$ cat src/rtl/alu_seq.sv
// alu_seq: registered ALU (logic, shift/rotate, arithmetic, compare) with persistent status flags and valid/ready handshakes.
// Define ALU_SEQ_BARREL_EN for single-cycle shifts; otherwise shifts move one bit position per cycle.
module alu_seq #(
  parameter int WORD_WIDTH = 20,
  parameter int SHAMT_WIDTH = 5
) (
  input  logic                   clk,
  input  logic                   rst,
  input  logic                   in_valid,
  output logic                   in_ready,
  input  logic [3:0]             op,
  input  logic                   mode,
  input  logic [WORD_WIDTH-1:0]  a,
  input  logic [WORD_WIDTH-1:0]  b,
  input  logic [SHAMT_WIDTH-1:0] shamt,
  output logic                   out_valid,
  input  logic                   out_ready,
  output logic [WORD_WIDTH-1:0]  result,
  output logic                   zero,
  output logic                   sign,
  output logic                   carry,
  output logic                   overflow
);
  localparam int H = WORD_WIDTH / 2;
  localparam logic [WORD_WIDTH-1:0] HMASK = {{(WORD_WIDTH-H){1'b0}}, {H{1'b1}}};
  localparam logic [WORD_WIDTH-1:0] ONE = {{(WORD_WIDTH-1){1'b0}}, 1'b1};
`ifdef ALU_SEQ_BARREL_EN
  localparam bit ITER = 1'b0;
`else
  localparam bit ITER = 1'b1;
`endif
  typedef enum logic [1:0] {IDLE, EXEC, DONE} state_t;
  state_t state, state_n;
  logic [WORD_WIDTH-1:0] mask, am, bm, bo, ar, res_c, work;
  logic [WORD_WIDTH:0] sum, diff, sh, nxt;
  logic [SHAMT_WIDTH-1:0] cnt;
  logic [1:0] op_r;
  logic mode_r, sub, ci, cmp, z_c, s_c, c_c, v_c, go_exec;

  function automatic logic top(input logic [WORD_WIDTH-1:0] x, input logic m);
    return m ? x[WORD_WIDTH-1] : x[H-1];
  endfunction

  // one bit position of SHL/SHR/ROTL/ROTR at the active width; MSB of the return is the bit moved out
  function automatic logic [WORD_WIDTH:0] step(input logic [1:0] o, input logic m, input logic [WORD_WIDTH-1:0] w);
    logic c;
    logic [WORD_WIDTH-1:0] msk, tb, r;
    c = o[0] ? w[0] : top(w, m);
    msk = m ? '1 : HMASK;
    tb = m ? ONE << (WORD_WIDTH-1) : ONE << (H-1);
    r = (o[0] ? w >> 1 : (w << 1) & msk) | ((o[1] & c) ? (o[0] ? tb : ONE) : '0);
    return {c, r};
  endfunction

  always_comb begin
    mask = mode ? '1 : HMASK;
    am = a & mask;
    bm = b & mask;
    bo = (op == 4'd8 || op == 4'd9) ? ONE : bm;
    ci = (op == 4'd11 || op == 4'd13) & carry;
    sub = op == 4'd9 || op == 4'd12 || op == 4'd13;
    cmp = op[3:1] == 3'd7;
    sum = {1'b0, am} + {1'b0, bo} + {{WORD_WIDTH{1'b0}}, ci};
    diff = {1'b0, am} - {1'b0, bo} - {{WORD_WIDTH{1'b0}}, ci};
    ar = (sub ? diff[WORD_WIDTH-1:0] : sum[WORD_WIDTH-1:0]) & mask;
    sh = {carry, am};
`ifdef ALU_SEQ_BARREL_EN
    for (int i = 0; i < 2**SHAMT_WIDTH - 1; i++)
      sh = (i < int'(shamt)) ? step(op[1:0], mode, sh[WORD_WIDTH-1:0]) : sh;
`endif
    res_c = op[3:2] == 2'd0 ? (op[1] ? (op[0] ? am ^ bm : am | bm) : (op[0] ? am & bm : ~am & mask))
          : op[3:2] == 2'd1 ? sh[WORD_WIDTH-1:0]
          : cmp ? {{(WORD_WIDTH-1){1'b0}}, op[0] ? am < bm : am == bm} : ar;
    z_c = cmp ? am == bm : res_c == '0;
    s_c = cmp ? am < bm : top(res_c, mode);
    c_c = op[3:2] == 2'd0 ? 1'b0 : op[3:2] == 2'd1 ? sh[WORD_WIDTH] : cmp ? carry
        : sub ? diff[WORD_WIDTH] : (mode ? sum[WORD_WIDTH] : sum[H]);
    v_c = op[3] & ~cmp & (sub ? top(am, mode) != top(bo, mode) : top(am, mode) == top(bo, mode))
        & (top(ar, mode) != top(am, mode));
    go_exec = ITER && op[3:2] == 2'd1 && shamt != '0;
    nxt = step(op_r, mode_r, work);
    state_n = state == IDLE ? (in_valid ? (go_exec ? EXEC : DONE) : IDLE)
            : state == EXEC ? (cnt == SHAMT_WIDTH'(1) ? DONE : EXEC)
            : (out_ready ? IDLE : DONE);
  end

  assign in_ready = state == IDLE;
  assign out_valid = state == DONE;

  always_ff @(posedge clk or posedge rst) begin
    if (rst) begin
      state <= IDLE;
      result <= '0;
      {zero, sign, carry, overflow} <= '0;
      work <= '0;
      cnt <= '0;
      op_r <= '0;
      mode_r <= 1'b0;
    end else begin
      state <= state_n;
      if (state == IDLE && in_valid && go_exec) begin
        work <= am;
        cnt <= shamt;
        op_r <= op[1:0];
        mode_r <= mode;
      end else if (state == IDLE && in_valid) begin
        result <= res_c;
        {zero, sign, carry, overflow} <= {z_c, s_c, c_c, v_c};
      end else if (state == EXEC) begin
        work <= nxt[WORD_WIDTH-1:0];
        cnt <= cnt - 1'b1;
        if (cnt == SHAMT_WIDTH'(1)) begin
          result <= nxt[WORD_WIDTH-1:0];
          {zero, sign, carry, overflow} <= {nxt[WORD_WIDTH-1:0] == '0, top(nxt[WORD_WIDTH-1:0], mode_r), nxt[WORD_WIDTH], 1'b0};
        end
      end
    end
  end
endmodule

$ cat config.mk
export PLATFORM = ihp-sg13g2
export DESIGN_NAME = alu_seq
export DESIGN_NICKNAME = d
export VERILOG_FILES = /design/src/rtl/alu_seq.sv
export SDC_FILE = /design/constraint.sdc
export NUM_CORES = 1
export LEC_CHECK = 0
export BUFFER_PORTS_ARGS = -buffer_cell sg13g2_buf_4
export CAP_MARGIN = 10
export CORE_UTILIZATION = 55
export DETAILED_ROUTE_END_ITERATION = 16
export MAX_ROUTING_LAYER = Metal4
export PLACE_DENSITY = 0.78
export SETUP_SLACK_MARGIN = 0.5
export SLEW_MARGIN = 20
export SYNTH_ARGS = -nofsm -noshare
export SYNTH_HDL_FRONTEND = slang
export SYNTH_SLANG_ARGS = --single-unit
export TNS_END_PERCENT = 50
$ cat constraint.sdc
create_clock -name clk -period 2.8 [get_ports clk]
set_input_delay 0.7 -clock clk [delete_from_list [all_inputs] [get_ports clk]]
set_output_delay 0.7 -clock clk [all_outputs]
set_load 0.01 [all_outputs]
==> results of run 1 <==
==> registers in the layout (all words and copies together), names as in the netlist <==
register	count
mode_r	1
zero	1
sign	1
result	20
carry	1
state	2
cnt	5
overflow	1
work	20
op_r	2
==> worst paths after layout <==
check                                  to  slack [ns]  cells past startpoint
worst min register to register  result[3]        0.29                      2
min in group asynchronous        state[0]        0.82                      2
worst max-delay path                 zero       -0.11                     17
max in group asynchronous         work[0]        1.43                      4
worst max register to register       zero        0.23                     16
worst min-delay path            result[3]        0.29                      2
==> timing repair <==
item                       in CTS  in global routing
setup buffers                  29                 20
resized for setup              44                 42
hold endpoints to repair        0                  0
pin swaps                      49                 73
setup endpoints to repair      23                 24
==> worst max-delay path: cells and delay by family <==
family,cells,cell delay (ns)
AOI/OAI and AO/OA,6,0.82
buffers and inverters,5,0.52
xor gates and xnor gates,1,0.13
and+or+nand+nor,5,0.77
==> cells in the final DEF (no fill, tap or decap), types with 4 or more instances in the layout <==
cell type / netlist / final
nand2b_1: 49 / 48
nor2b_1: 41 / 41
nor2_2: 0 / 6
or3_1: 6 / 6
a21oi_2: 1 / 13
or4_1: 6 / 6
buf_8: 2 / 26
nor4_2: 1 / 5
buf_1: 125 / 333
nand4_1: 25 / 25
a21o_1: 34 / 34
mux2_1: 34 / 34
and2_1: 30 / 28
or2_1: 21 / 21
dfrbpq_1: 54 / 54
nand2_2: 0 / 6
o21ai_1: 182 / 182
a22oi_1: 63 / 63
and4_1: 11 / 10
xnor2_1: 52 / 52
a21oi_1: 119 / 107
buf_2: 21 / 56
nor2_1: 108 / 102
xor2_1: 20 / 20
and3_1: 14 / 13
inv_1: 48 / 49
buf_4: 5 / 83
buf_16: 0 / 4
nor3_1: 41 / 40
nand2_1: 165 / 159
a221oi_1: 49 / 49
nand3b_1: 8 / 8
nor4_1: 15 / 11
nand3_1: 52 / 52
==> cells by family (layout without fill, tap and decap cells) <==
group / Yosys count / in the layout / share of synthesized area
and+or+nand+nor: 595 / 595 / 0.334
buffers and inverters: 201 / 552 / 0.0951
DFF: 54 / 54 / 0.170
AOI/OAI and AO/OA: 448 / 448 / 0.294
muxes: 34 / 34 / 0.0397
xor gates and xnor gates: 72 / 72 / 0.0672
==> area by class of cell <==
cell class / instances / area, µm² / share of cell area
Multi-Input combinational cell: 1149 / 11600 / 0.597
Inverter: 48 / 263 / 0.0135
Sequential cell: 54 / 2650 / 0.136
Clock inverter: 2 / 10.9 / 0.000560
Timing Repair Buffer: 493 / 4710 / 0.242
Clock buffer: 9 / 212 / 0.0109
==> power by group <==
part / total [µW] / switching [µW] / internal [µW]
logic: 2090 / 1140 / 950
registers: 1650 / 159 / 1490
clock network: 417 / 178 / 239
total: 4150 / 1470 / 2680
==> cells in the mapped netlist, types with 48 or more instances <==
library cell,count,area share
o21ai_1,182,0.11
nand2_1,165,0.077
buf_1,125,0.058
a21oi_1,119,0.069
nor2_1,108,0.050
a22oi_1,63,0.044
dfrbpq_1,54,0.17
nand3_1,52,0.030
xnor2_1,52,0.049
a221oi_1,49,0.046
nand2b_1,49,0.029
inv_1,48,0.017
==> metrics by stage <==
step           cell area [µm²]  hold slack (ns)    TNS, ns
5_1_grt                  19400            0.304      -1.47
3_3_place_gp             18400            0.275      -1.40
3_5_place_dp             18400            0.280      -2.22
4_1_cts                  19100            0.290  -0.000806
2_1_floorplan            15600            0.269          0
6_report                 19400            0.287     -0.388
==> layer usage <==
metal | GRT usage | vias to the layer above | wire, µm | part of all wire
Metal1 | - | 5698 | - | -
Metal3 | 0.227 | 917 | 20600 | 0.44
Metal5 | - | - | 0 | 0
Metal2 | 0.356 | 5395 | 20100 | 0.43
Metal4 | 0.0147 | 0 | 5930 | 0.13
==> results.json, run 1 <==
{
  "yosysUniqueCellTypes": 33,
  "maxSlewViolCount": 0,
  "cts_max_path_buffers": 2,
  "finalHoldViolCount": 0,
  "viasPerCell": 6.84,
  "path_cells": "buf_16 -> nand2b_2 -> buf_8 -> o21ai_1 -> buf_1 -> nand3_1 -> nor4_1 -> a221oi_1 -> buf_2 -> a221oi_1 -> buf_8 -> a221oi_1 -> xnor2_1 -> a221oi_1 -> nand4_1 -> or4_1 -> o21ai_1",
  "clockRootBuffer": "buf_8",
  "die-area_mm2": 0.0413,
  "total_power_uw": 4150,
  "cts_sinks": 54,
  "outcome": "finished, violations left",
  "grt_pass1_vias": 11026,
  "coreArea_mm2": 0.0279,
  "ir_worst_vdd_uv": 3480,
  "maxCapViolCount": 0,
  "drive_above_1_share": 0.119,
  "grtUsageTotal": 0.202,
  "htree_levels": 3,
  "wl_per_cell_um": 26.6,
  "antenna_found_initial": 0,
  "drtPass1Iterations": 6,
  "cts_inserted_buffers": 9,
  "ys_seq_area_frac": 0.170,
  "grt_max_degree": 9,
  "wl_um": 46700,
  "ys.flop_type": "dfrbpq_1",
  "syn_avg_cell_area_um2": 11.1,
  "clock.fmax_mhz": 344,
  "row_count": 44,
  "crit_top_cell": "a221oi_1",
  "final_util": 0.698,
  "gp_congestion": 0.727,
  "place_hpwl_um": 37300,
  "r2r_start": "carry",
  "synth_nets": 1458,
  "areaGrowthSynthToFinish_pct": 25.0,
  "crit_fanout": 8,
  "start_util": 0.558,
  "fin_nets": 1809,
  "required_ns": 2.85,
  "netlist_area_mm2": 0.0156,
  "cts_hold_buf": 0,
  "dieHeight_um": 203,
  "fin_crit_sh": 1.04,
  "min_period_ns": 2.91,
  "worst_setup_path_start_kind": "input port",
  "fp.dieW_um": 203,
  "holdCritPathClass": "reg2reg",
  "fill_cells": 1485,
  "skew_ns": 0.00328,
  "n_antenna_cell": 0,
  "port_buffers": 79,
  "pin_count": 80,
  "holdCritStartpoint": "result[3]",
  "placed_cells": 1695,
  "timing_worst_setup_path_type": "in2reg",
  "finalWorstSetupSlack_ns": -0.109,
  "fin_cells": 1755,
  "max_stage_delay_ns": 0.25,
  "synth.ff_latch_count": 54,
  "finalSetupViolCount": 8,
  "netlist_instances": 1404,
  "rsz0062_at_grt": "true",
  "vias": 12010,
  "worst_path_max_delay_cell": "a221oi_1",
  "antenna_left": 0,
  "dr.first_iter.drc_count": 1300,
  "cts_tree": "built",
  "clk_pin_slew_ns": 0.03,
  "critPathLaunch": "op[1]",
  "grt_pass1_wl_um": 72100,
  "pre_cts_ws_ns": -0.312,
  "ys.warnings.count": 1,
  "tightest_slew_ns": 0.377,
  "taps": 0,
  "clock_latency_ns": 0.18,
  "overflow": 0,
  "drv_fanout": 0,
  "violations": "negative setup slack",
  "power.density_mw_per_mm2": 214,
  "arrival_ns": 2.96,
  "drcViolationCount": 0,
  "slew_headroom": 0.850,
  "p_leak_uw": 0.642,
  "end_kind": "flip-flop"
}
(Power assumes the default switching activity.)
==> inputs of run 2 (changes only) <==
--- a/config.mk
+++ b/config.mk
@@ -7,10 +7,12 @@
 export LEC_CHECK = 0
 export BUFFER_PORTS_ARGS = -buffer_cell sg13g2_buf_4
 export CAP_MARGIN = 10
-export CORE_UTILIZATION = 55
+export CORE_MARGIN = 20
+export CORE_UTILIZATION = 40
 export DETAILED_ROUTE_END_ITERATION = 16
+export GPL_TIMING_DRIVEN = 0
 export MAX_ROUTING_LAYER = Metal4
-export PLACE_DENSITY = 0.78
+export PLACE_DENSITY = 0.59
 export SETUP_SLACK_MARGIN = 0.5
 export SLEW_MARGIN = 20
 export SYNTH_ARGS = -nofsm -noshare
==> results.json, run 2 (synthesis results as in run 1) <==
{
  "grt_max_degree": 9,
  "drtPass1Iterations": 5,
  "overflow": 0,
  "grt_pass1_vias": 11523,
  "required_ns": 2.86,
  "ir_worst_vdd_uv": 11000,
  "grt_use_metal4": 0.0192,
  "drive_above_1_share": 0.146,
  "die-area_mm2": 0.0563,
  "rsz0062_at_grt": "true",
  "coreArea_mm2": 0.0379,
  "n_antenna_cell": 0,
  "violations": "negative setup slack",
  "p_seq_frac": 0.379,
  "fin_crit_sh": 1.06,
  "skew_ns": 0.00376,
  "wl_per_cell_um": 33.4,
  "timing_worst_setup_path_type": "in2reg",
  "finalHoldViolCount": 0,
  "total_power_uw": 4310,
  "dieHeight_um": 237,
  "fp.dieW_um": 237,
  "cts_max_path_buffers": 2,
  "final-seq-area_mm2": 0.00265,
  "start_util": 0.410,
  "pre_cts_ws_ns": -1.76,
  "cts_sinks": 54,
  "viasPerCell": 7.12,
  "wl_um": 57500,
  "maxSlewViolCount": 0,
  "min_period_ns": 2.98,
  "port_buffers": 54,
  "antenna_left": 0,
  "crit_fanout": 8,
  "internal-power_uw": 2740,
  "grt_pass1_wl_um": 84400,
  "power.density_mw_per_mm2": 213,
  "clockRootBuffer": "buf_8",
  "grtUsageTotal": 0.183,
  "antenna_found_initial": 0,
  "busiest_layer": "Metal2",
  "dr.first_iter.drc_count": 1140,
  "areaGrowthSynthToFinish_pct": 29.8,
  "place_area_mm2": 0.0173,
  "arrival_ns": 3.03,
  "cts_inserted_buffers": 9,
  "final_cell_mix": "buf_1, o21ai_1, nand2_1",
  "multi_input_area_mm2": 0.0117,
  "holdWs_ns": 0.284,
  "tightest_slew_ns": 0.580,
  "maxCapViolCount": 0,
  "finalSetupViolCount": 13,
  "fill_cells": 2345,
  "gp_congestion": 0.642,
  "clock.fmax_mhz": 336,
  "row_count": 51,
  "p_sw_uw": 1570,
  "p_clk_frac": 0.099,
  "slew_headroom": 0.769,
  "worst_setup_path_start_kind": "input port",
  "finalWorstSetupSlack_ns": -0.176,
  "gr-usage-metal3": 0.213,
  "clock_latency_ns": 0.18,
  "clk_pin_slew_ns": 0.03,
  "pin_count": 80,
  "drv_fanout": 0,
  "drcViolationCount": 0,
  "p_leak_uw": 1.22,
  "htree_levels": 3,
  "fin_nets": 1777,
  "fin_area_mm2": 0.0202,
  "p_sw_frac": 0.363,
  "taps": 0,
  "holdCritPathClass": "reg2reg",
  "end_kind": "flip-flop",
  "combinationalPowerShare": 0.522,
  "cts_tree": "built",
  "outcome": "finished, violations left",
  "reg.largest.list": "result (20), work (20), cnt (5)",
  "final_common_cell": "buf_1",
  "vias": 12261,
  "use_metal2": 0.311,
  "place_hpwl_um": 45400,
  "setup_tns_ns": -1.40
}
-- run 2: worst max-delay path, stage by stage --
cell and delay [ns]:
buf_16 0.06, nor2b_2 0.12, buf_2 0.10, a221oi_1 0.16, a21oi_2 0.12, and2_1 0.12
buf_8 0.09, a221oi_1 0.17, buf_4 0.15, buf_1 0.09, buf_8 0.08, buf_16 0.07
a221oi_1 0.07, a221oi_1 0.19, xnor2_1 0.13, a221oi_1 0.16, buf_2 0.15, nand2_1 0.06
or4_1 0.16, o21ai_1 0.08
-- run 2: power groups by stage --
| stage | clock [µW] | combinational (µW) | sequential, µW |
|---|---|---|---|
| detailed placement | 0 | 1960 | 1640 |
| floorplan | 0 | 1220 | 1620 |
| global placement | 0 | 1850 | 1650 |
| global route | 459 | 2430 | 1660 |
| finish | 426 | 2250 | 1630 |
| CTS | 433 | 2160 | 1640 |
-- run 2: timing repair --
action / 4_1_cts / 5_1_grt
pin swaps: 77 / 29
setup buffers: 113 / 17
hold buffers: 0 / 0
gates resized for setup: 229 / 31
endpoints found under the setup margin: 54 / 37
-- run 2: path summary, 6_finish.rpt --
path | slack, ns | from | cells past startpoint | to
min | 0.28 | result[5] | 2 | result[5]
min reg2reg | 0.28 | result[5] | 2 | result[5]
min in group asynchronous | 0.86 | rst | 3 | work[13]
max | -0.18 | op[3] | 20 | zero
max reg2reg | 0.09 | carry | 17 | zero
max in group asynchronous | 1.37 | rst | 5 | mode_r
-- run 2: layout make-up --
class,count,share of cell area
Multi-Input combinational cell,1149,0.579
Timing Repair Buffer,308,0.183
Sequential cell,54,0.131
Buffer,153,0.0822
Inverter,48,0.0132
Clock buffer,9,0.0105
Clock inverter,2,0.000539
-- run 2: stage by stage --
stage,utilization,instances
global route,0.532,1723
global placement,0.432,1458
finish,0.532,1723
floorplan,-,1404
CTS,0.523,1706
detailed placement,0.456,1582
-- run 2: metal layers --
metal	routed length [µm]	share of wire
Metal5	0	0
Metal4	6990	0.12
Metal2	24500	0.43
Metal3	26000	0.45
==> inputs of run 3 (changes only) <==
--- a/config.mk
+++ b/config.mk
@@ -11,11 +11,9 @@
 export CORE_UTILIZATION = 40
 export DETAILED_ROUTE_END_ITERATION = 16
 export GPL_TIMING_DRIVEN = 0
-export MAX_ROUTING_LAYER = Metal4
 export PLACE_DENSITY = 0.59
 export SETUP_SLACK_MARGIN = 0.5
 export SLEW_MARGIN = 20
 export SYNTH_ARGS = -nofsm -noshare
 export SYNTH_HDL_FRONTEND = slang
 export SYNTH_SLANG_ARGS = --single-unit
-export TNS_END_PERCENT = 50
==> results.json, run 3 (synthesis results as in run 1) <==
{
  "outcome": "finished, violations left",
  "violations": "negative setup slack",
  "wl_um": 58900,
  "fin_crit_sh": 1.09,
  "required_ns": 2.84,
  "reg.largest.list": "result (20), work (20), cnt (5)",
  "clock_latency_ns": 0.18,
  "grt_pass1_wl_um": 85800,
  "grt_pass1_vias": 11636,
  "rsz0062_at_grt": "true",
  "pin_count": 80,
  "row_count": 51,
  "overflow": 0,
  "drive_above_1_share": 0.164,
  "holdCritPathClass": "reg2reg",
  "grtUsageTotal": 0.135,
  "maxSlewViolCount": 0,
  "cts_max_path_buffers": 2,
  "final_cell_mix": "buf_1, o21ai_1, nand2_1",
  "p_leak_uw": 1.21,
  "fin_area_mm2": 0.0206,
  "die-area_mm2": 0.0563,
  "start_util": 0.410,
  "finalHoldViolCount": 0,
  "areaGrowthSynthToFinish_pct": 32.6,
  "placed_cells": 1581,
  "clk_pin_slew_ns": 0.03,
  "vias": 12555,
  "gp_congestion": 0.527,
  "coreArea_mm2": 0.0379,
  "dieHeight_um": 237,
  "tightest_slew_ns": 0.549,
  "dr.first_iter.drc_count": 1296,
  "htree_levels": 3,
  "wl_per_cell_um": 33.8,
  "taps": 0,
  "grt_max_degree": 9,
  "cts_inserted_buffers": 9,
  "timing_worst_setup_path_type": "in2reg",
  "place_area_mm2": 0.0173,
  "fin_nets": 1800,
  "min_period_ns": 3.06,
  "port_buffers": 54,
  "fill_cells": 2263,
  "cts_hold_buf": 0,
  "multi_input_area_mm2": 0.0117,
  "drtPass1Iterations": 5,
  "clockRootBuffer": "buf_8",
  "maxCapViolCount": 0,
  "clock.fmax_mhz": 327,
  "place_hpwl_um": 45500,
  "slew_headroom": 0.781,
  "fp.dieW_um": 237,
  "arrival_ns": 3.10,
  "antenna_left": 0,
  "final-seq-area_mm2": 0.00265,
  "n_antenna_cell": 0,
  "viasPerCell": 7.19,
  "cts_sinks": 54,
  "crit_fanout": 8,
  "finalSetupViolCount": 15,
  "finalWorstSetupSlack_ns": -0.259,
  "drv_fanout": 0,
  "final_common_cell": "buf_1",
  "end_kind": "flip-flop",
  "ir_worst_vdd_uv": 7870,
  "fin_cells": 1746,
  "drcViolationCount": 0,
  "holdWs_ns": 0.285,
  "skew_ns": 0.00780,
  "power.density_mw_per_mm2": 211,
  "cts_tree": "built",
  "antenna_found_initial": 0,
  "worst_setup_path_start_kind": "input port"
}
-- run 3: changes by cell type in the layout (fill, tap and decap cells not counted), sizes merged --
cell,delta
buf,+23
-- run 3: power breakdown --
part           switching [µW]  internal (µW)
clock                     192            239
combinational            1250           1050
sequential                143           1490
-- run 3: cell type report --
cell class,count,share of cell area
Buffer,153,0.0793
Clock buffer,9,0.0103
Clock inverter,2,0.000528
Inverter,48,0.0128
Multi-Input combinational cell,1149,0.568
Sequential cell,54,0.128
Timing Repair Buffer,331,0.201
-- run 3: critical path, cell delays in order --
cell and delay (ns):
buf_1 0.08, buf_8 0.09, nor2b_1 0.06, buf_4 0.10, o21ai_1 0.09, buf_1 0.09
buf_1 0.06, buf_1 0.08, a22oi_1 0.13, buf_1 0.10, buf_1 0.06, buf_1 0.08
and3_1 0.17, o21ai_1 0.11, or3_1 0.15, nand3_1 0.05, nand3b_1 0.09, buf_4 0.11
nor4_2 0.15, nand4_1 0.18, or4_1 0.24, o21ai_1 0.10
-- run 3: final timing paths --
| check | start | to | slack (ns) | depth (start not counted) |
|---|---|---|---|---|
| worst min-delay path | result[6] | result[6] | 0.29 | 2 |
| max in group asynchronous | rst | work[15] | 1.31 | 5 |
| min in group asynchronous | rst | work[13] | 0.91 | 3 |
| worst max register to register | carry | zero | 0.12 | 18 |
| worst max-delay path | a[3] | zero | -0.26 | 22 |
| worst min register to register | result[6] | result[6] | 0.29 | 2 |
-- run 3: through the flow --
stage                     setup WS [ns]  setup TNS [ns]  total power, µW  utilization
final                            -0.259           -1.93             4360        0.544
after global routing             -0.396           -4.08             4600        0.544
after CTS                        -0.165          -0.672             4250        0.530
after detailed placement          -1.82          -30.50             3600        0.456
after global placement            -1.00           -9.22             3500        0.432
after floorplan                   0.160               0             2840            -
-- run 3: what timing repair did --
action                     CTS  global route
resized for setup          232            60
pin swaps                   78            65
setup buffers              130            24
setup endpoints to repair   54            38
-- run 3: routing by layer --
layer / GRT usage / vias to the layer above / wire [µm]
Metal1: - / 5673 / -
Metal2: 0.321 / 5799 / 24400
Metal3: 0.213 / 1038 / 26000
Metal4: 0.0200 / 45 / 8280
Metal5: 0 / - / 292
